File: config.mk
export PLATFORM = asap7
export DESIGN_NAME = ets_phase_stepper_flat
export DESIGN_NICKNAME = d
export VERILOG_FILES = /design/src/rtl/ets_phase_stepper_if.sv /design/src/rtl/ets_phase_stepper.sv /design/src/flat_wrapper.sv
export SDC_FILE = /design/constraint.sdc
export NUM_CORES = 1
export LEC_CHECK = 0
export BUFFER_PORTS_ARGS = -buffer_cell BUFx2_ASAP7_75t_R
export CORE_ASPECT_RATIO = 0.6
export CORE_MARGIN = 2
export CORE_UTILIZATION = 59
export CORNER = BC
export CTS_CLUSTER_SIZE = 8
export DETAILED_ROUTE_END_ITERATION = 6
export GPL_ROUTABILITY_DRIVEN = 1
export HOLD_SLACK_MARGIN = 3.0
export PLACE_DENSITY = 0.82
export SLEW_MARGIN = 25
export SYNTH_ARGS = -nofsm -noshare
export SYNTH_HDL_FRONTEND = slang
export SYNTH_SLANG_ARGS = --single-unit
export TNS_END_PERCENT = 100
File: constraint.sdc
# times in ps, capacitances in fF
create_clock -name ref_clk -period 305 [get_ports ref_clk]
set_input_delay 61 -clock ref_clk [delete_from_list [all_inputs] [get_ports ref_clk]]
set_output_delay 61 -clock ref_clk [all_outputs]
set_load 2 [all_outputs]
File: src/rtl/ets_phase_stepper_if.sv
// ets_phase_stepper_if
//   Request handshake and DCM phase-shift signals of the ETS phase stepper.
//   master : requester / DCM side (drives req_valid, req_target, ps_done)
//   slave  : ets_phase_stepper   (drives req_ready, ps_en, ps_incdec)
//   req_valid  - target request valid
//   req_ready  - stepper idle and able to accept
//   req_target - requested phase position, unsigned DCM fine-phase steps
//   ps_en      - DCM PSEN, single-cycle pulses
//   ps_incdec  - DCM PSINCDEC, 1 = increment
//   ps_done    - DCM PSDONE
interface ets_phase_stepper_if;
  logic       req_valid;
  logic       req_ready;
  logic [7:0] req_target;
  logic       ps_en;
  logic       ps_incdec;
  logic       ps_done;

  modport master (
    output req_valid, req_target, ps_done,
    input  req_ready, ps_en, ps_incdec
  );

  modport slave (
    input  req_valid, req_target, ps_done,
    output req_ready, ps_en, ps_incdec
  );
endinterface

File: src/rtl/ets_phase_stepper.sv
// ets_phase_stepper
//   Walks the variable-phase DCM one fine-phase step at a time toward a
//   requested position, waits for PSDONE after every PSEN pulse, and pulses
//   done once the sampling clock has settled at the target.
// Ports:
//   ref_clk   - sole clock (also DCM PSCLK)
//   rst_n     - synchronous active-low reset
//   dcm_lock  - DCM LOCKED; loss forces a return to WAIT_LOCK at phase 0
//   ps_if     - request handshake + DCM PSEN/PSINCDEC/PSDONE (slave modport)
//   cur_phase - tracked DCM phase position
//   busy      - high outside IDLE and WAIT_LOCK
//   done      - one-cycle pulse: target reached and settled
//   phase_err - sticky error, cleared on request accept
// Build option:
//   ETS_PS_TIMEOUT_EN - abort a step when PSDONE does not arrive within
//                       TIMEOUT_CYCLES cycles of WAIT_DONE.
module ets_phase_stepper #(
  parameter int unsigned SETTLE_CYCLES  = 16,
  parameter int unsigned TIMEOUT_CYCLES = 1023
) (
  input  logic               ref_clk,
  input  logic               rst_n,
  input  logic               dcm_lock,
  ets_phase_stepper_if.slave ps_if,
  output logic [7:0]         cur_phase,
  output logic               busy,
  output logic               done,
  output logic               phase_err
);

  if (SETTLE_CYCLES > 255 || TIMEOUT_CYCLES < 1 || TIMEOUT_CYCLES > 65535) begin : g_param_check
    $error("ets_phase_stepper: SETTLE_CYCLES or TIMEOUT_CYCLES out of range");
  end

`ifdef ETS_PS_TIMEOUT_EN
  localparam int unsigned CNT_W = 16;
  localparam logic [CNT_W-1:0] TIMEOUT_LIM = CNT_W'(TIMEOUT_CYCLES - 1);
`else
  localparam int unsigned CNT_W = 8;
`endif
  localparam logic [CNT_W-1:0] SETTLE_LIM = CNT_W'(SETTLE_CYCLES);

  typedef enum logic [2:0] {
    WAIT_LOCK,
    IDLE,
    STEP,
    WAIT_DONE,
    SETTLE
  } state_e;

  state_e           state_q, state_d;
  logic [7:0]       cur_phase_q, cur_phase_d;
  logic [7:0]       target_q, target_d;
  logic             incdec_q, incdec_d;
  logic             err_q, err_d;
  logic [CNT_W-1:0] cnt_q, cnt_d;
  logic [7:0]       next_phase;

  always_ff @(posedge ref_clk) begin
    if (!rst_n) begin
      state_q     <= WAIT_LOCK;
      cur_phase_q <= '0;
      target_q    <= '0;
      incdec_q    <= 1'b0;
      err_q       <= 1'b0;
      cnt_q       <= '0;
    end else begin
      state_q     <= state_d;
      cur_phase_q <= cur_phase_d;
      target_q    <= target_d;
      incdec_q    <= incdec_d;
      err_q       <= err_d;
      cnt_q       <= cnt_d;
    end
  end

  always_comb begin
    state_d     = state_q;
    cur_phase_d = cur_phase_q;
    target_d    = target_q;
    incdec_d    = incdec_q;
    err_d       = err_q;
    cnt_d       = cnt_q;
    done        = 1'b0;
    next_phase  = incdec_q ? (cur_phase_q + 8'd1) : (cur_phase_q - 8'd1);

    unique case (state_q)
      WAIT_LOCK: begin
        if (dcm_lock) state_d = IDLE;
      end
      IDLE: begin
        if (ps_if.req_valid) begin
          target_d = ps_if.req_target;
          err_d    = 1'b0;
          cnt_d    = '0;
          // Direction is fixed for the whole walk, so the count is monotonic.
          incdec_d = (ps_if.req_target > cur_phase_q);
          state_d  = (ps_if.req_target == cur_phase_q) ? SETTLE : STEP;
        end
      end
      STEP: begin
        cnt_d   = '0;
        state_d = WAIT_DONE;
      end
      WAIT_DONE: begin
        if (ps_if.ps_done) begin
          cur_phase_d = next_phase;
          cnt_d       = '0;
          state_d     = (next_phase == target_q) ? SETTLE : STEP;
        end
`ifdef ETS_PS_TIMEOUT_EN
        else if (cnt_q == TIMEOUT_LIM) begin
          err_d   = 1'b1;
          state_d = IDLE;
        end else begin
          cnt_d = cnt_q + 1'b1;
        end
`endif
      end
      SETTLE: begin
        if (cnt_q == SETTLE_LIM) begin
          done    = 1'b1;
          state_d = IDLE;
        end else begin
          cnt_d = cnt_q + 1'b1;
        end
      end
      default: state_d = WAIT_LOCK;
    endcase

    // Lock loss overrides everything decided above, including an accept in
    // IDLE (so the accept's error clear is undone as well).
    if (state_q != WAIT_LOCK && !dcm_lock) begin
      state_d     = WAIT_LOCK;
      cur_phase_d = '0;
      target_d    = target_q;
      incdec_d    = incdec_q;
      cnt_d       = cnt_q;
      done        = 1'b0;
      err_d       = (state_q == STEP || state_q == WAIT_DONE || state_q == SETTLE) ? 1'b1 : err_q;
    end
  end

  assign ps_if.req_ready = (state_q == IDLE);
  assign ps_if.ps_en     = (state_q == STEP);
  assign ps_if.ps_incdec = incdec_q;
  assign cur_phase       = cur_phase_q;
  assign busy            = (state_q != IDLE) && (state_q != WAIT_LOCK);
  assign phase_err       = err_q;

endmodule

File: src/flat_wrapper.sv
// flat-port wrapper written by rule: the top's interface ports become plain ports
module ets_phase_stepper_flat 
#(
  parameter int unsigned SETTLE_CYCLES  = 16,
  parameter int unsigned TIMEOUT_CYCLES = 1023
)
  (ref_clk, rst_n, dcm_lock, cur_phase, busy, done, phase_err, ps_if_req_valid, ps_if_req_target, ps_if_ps_done, ps_if_req_ready, ps_if_ps_en, ps_if_ps_incdec);
  ets_phase_stepper_if ps_if_i ();
  input  logic ref_clk;
  input  logic rst_n;
  input  logic dcm_lock;
  output logic [7:0] cur_phase;
  output logic busy;
  output logic done;
  output logic phase_err;
  input wire logic [$bits(ps_if_i.req_valid)-1:0] ps_if_req_valid;
  input wire logic [$bits(ps_if_i.req_target)-1:0] ps_if_req_target;
  input wire logic [$bits(ps_if_i.ps_done)-1:0] ps_if_ps_done;
  output wire logic [$bits(ps_if_i.req_ready)-1:0] ps_if_req_ready;
  output wire logic [$bits(ps_if_i.ps_en)-1:0] ps_if_ps_en;
  output wire logic [$bits(ps_if_i.ps_incdec)-1:0] ps_if_ps_incdec;
  assign ps_if_i.req_valid = ps_if_req_valid;
  assign ps_if_i.req_target = ps_if_req_target;
  assign ps_if_i.ps_done = ps_if_ps_done;
  assign ps_if_req_ready = ps_if_i.req_ready;
  assign ps_if_ps_en = ps_if_i.ps_en;
  assign ps_if_ps_incdec = ps_if_i.ps_incdec;
  ets_phase_stepper #(.SETTLE_CYCLES(SETTLE_CYCLES), .TIMEOUT_CYCLES(TIMEOUT_CYCLES)) u_core (.ref_clk(ref_clk), .rst_n(rst_n), .dcm_lock(dcm_lock), .ps_if(ps_if_i), .cur_phase(cur_phase), .busy(busy), .done(done), .phase_err(phase_err));
endmodule
==> metrics <==
outcome completed; hold buffers post-CTS 0; CP top delay family simple AND/OR/NAND/NOR gates; headroom to the max-slew limit 64.5%; Min-Delay Path Depth 2; Buffers on Ports 26; Via density 7.27; critical path depth 9; final core utilization 68.0%; number of cells on the worst reg-to-reg path 9; clock sink count 29; fin crit period 264 ps; final hold violations 0; Reg2Reg Setup Slack 41 ps; TritonCTS Buffers 5; Ports 27; post-CTS setup buffers 0; most used standard cell by instance count after synthesis DFFHQNx1; CP peak stage delay 45 ps; hold_ws 39.7 ps; final setup fails 0; Routed Antenna Nets 0; routed length on M2 277 um; Fillers 294; post-detail-place hpwl 467 um; root buf cell BUFx2; Die Ht 9.73 um; Synth Flop Type DFFHQNx1; highest clock rate 3790 MHz; Startpoint Class register; Skew-Pair Late Insertion Delay 37 ps; vias 2297; YS warnings 1; M4 GRT Util 2.49%; Synth area leaders DFFHQNx1 26%, OA211x2 6.5%, OA21x2 6.3%; number of global-route vias before repair 1925; Clock Path Buffers 2; M4 WL 81 um; CP Class register to register; Critical R2R Capture u_core.state_q[2]; Critical-path top delay cell DFFHQNx1; Nets 289; clk slew on worst S/H paths 22 ps; post-CTS resize count 0; global routing usage on M2 15.6%; std cell rows 20; Max Clock Skew 3.25 ps; leading area contributor after synthesis DFFHQNx1; Peak VDD IR 4.84 mV; RSZ-0062 raised after global routing false; Pre-antenna DRT Iters 4; CP Capture Point u_core.state_q[2]; largest net degree at the start of global routing 22; Synth Register Bits 29; Yosys top cell area share 26.2%; Iteration-0 DRC Markers 75; Routed WL per cell 1.94 um; Slew Viols, Final 0; CTS tree done; Worst-Margin Slew 113 ps; Worst Hold Class input port to register; Design Power 419 uW; fraction of registers with async set/reset 0%; setup_tns 0 ps; crit path launch u_core.ps_if.ps_incdec; worst path cell trace INVx3 -> FAx1 -> INVx1 -> OR2x2 -> AO221x1 -> AND5x2 -> AND4x1 -> AO21x1 -> AND4x2; Power Dens Cells 12100 nW/um^2; Place WS 38.9 ps; synth unique cells 41; Pleak 0.0238 uW; Crit Path Max Fanout 9; detailed-route DRC error count 0; MaxCap Viol Count 0; GP Congestion 0.555; GR peak layer M2; die area 132 um^2; crit end category register; overall routing resource usage 5.63%; share of cells above drive strength 1 47.1%; Buf/Inv on CP 2; reg2reg start u_core.ps_if.ps_incdec; grt total ovfl 0; post-synthesis sequential area ratio 26.2%; n_diodes 0; Post-Route WL 614 um; Tcrit/Tclk final 86.6%; Core Region 51.0 um^2; global-route wire length before repair 969 um; Netlist Area Pre-Place 32.3 um^2; DIE WIDTH 13.5 um; worst path required time 335 ps; grt M3 use 8.35%; routed wl M3 241 um; Syn-to-layout area delta 7.45%; Post-synth top cells 29 x DFFHQNx1, 23 x INVx1, 20 x OA21x2; H-tree depth 2; Arr. time, crit path 294 ps; Starting Density 63.3%; setup ws final 41.0 ps; Post-Synthesis Cells 256; Synth Area per Inst 0.126 um^2; syn_nets 270
## layer usage
layer  vias up  part of all wire [%]
M1         911                     -
M2        1205                    45
M3         160                    39
M4          21                    13
M5           0                   2.3
M6           0                     0
M7           -                     0
## cell usage in the layout, fill, tap and decap left out, drive strengths merged
master,instances
OR2,5
AND4,10
AO211,1
AO21,9
AO22,2
AOI21,3
AOI22,1
OA21,20
INV,27
OAI22,1
OR4,2
MAJ,3
NOR2,16
OR3,6
AO221,2
OA211,18
OAI21,4
XOR2,9
FA,1
AND3,16
AO32,2
AO31,1
DFFHQN,29
AND5,4
NOR3,1
BUF,38
AND2,15
NAND2,17
XNOR2,13
## flip-flops by register name, indices dropped and copies added (netlist names)
name,cells
u_core.phase_err,1
u_core.state_q,3
u_core.cnt_q,8
u_core.ps_if.ps_incdec,1
u_core.target_q,8
u_core.cur_phase,8
## where the power goes
part           internal, uW  total [uW]  switching (uW)
Clock                  70.2         123            52.5
Combinational          68.9         131            61.6
Sequential              154         166            12.1
## metrics by stage
stage	std cells	instance area [um^2]
3_5_place_dp	308	33.8
4_1_cts	316	34.7
2_1_floorplan	256	32.3
6_report	316	34.7
5_1_grt	316	34.7
3_3_place_gp	308	33.8
## how the worst min path moves through the flow
stage	from	end	slack, ps
after detailed placement	u_core.cnt_q[6]	u_core.cnt_q[6]	53
after floorplan	u_core.cnt_q[6]	u_core.cnt_q[6]	51
after global placement	u_core.cnt_q[6]	u_core.cnt_q[6]	54
after global routing	dcm_lock	u_core.state_q[0]	38
after CTS	dcm_lock	u_core.state_q[0]	39
final	dcm_lock	u_core.state_q[0]	40
## final cells by class
cell class / count / area (um^2) / share of cell area (%)
sequential: 29 / 8.46 / 24.4
clock buffer: 8 / 0.904 / 2.61
multi-input combinational: 182 / 20.6 / 59.5
timing repair buffer: 30 / 2.25 / 6.47
inverter: 27 / 1.27 / 3.66
tap: 40 / 1.17 / 3.36
## cell families after synthesis
group,Yosys count,synth area share [%]
adder cells (fa/ha/maj),4,1.85
AND/OR/NAND/NOR,92,28.3
AO/OA/AOI/OAI,64,22.7
flip-flops,29,26.2
buffers and inverters,45,9.85
XOR/XNOR,22,11.1
Note: power is estimated with default switching activity, not from simulation.
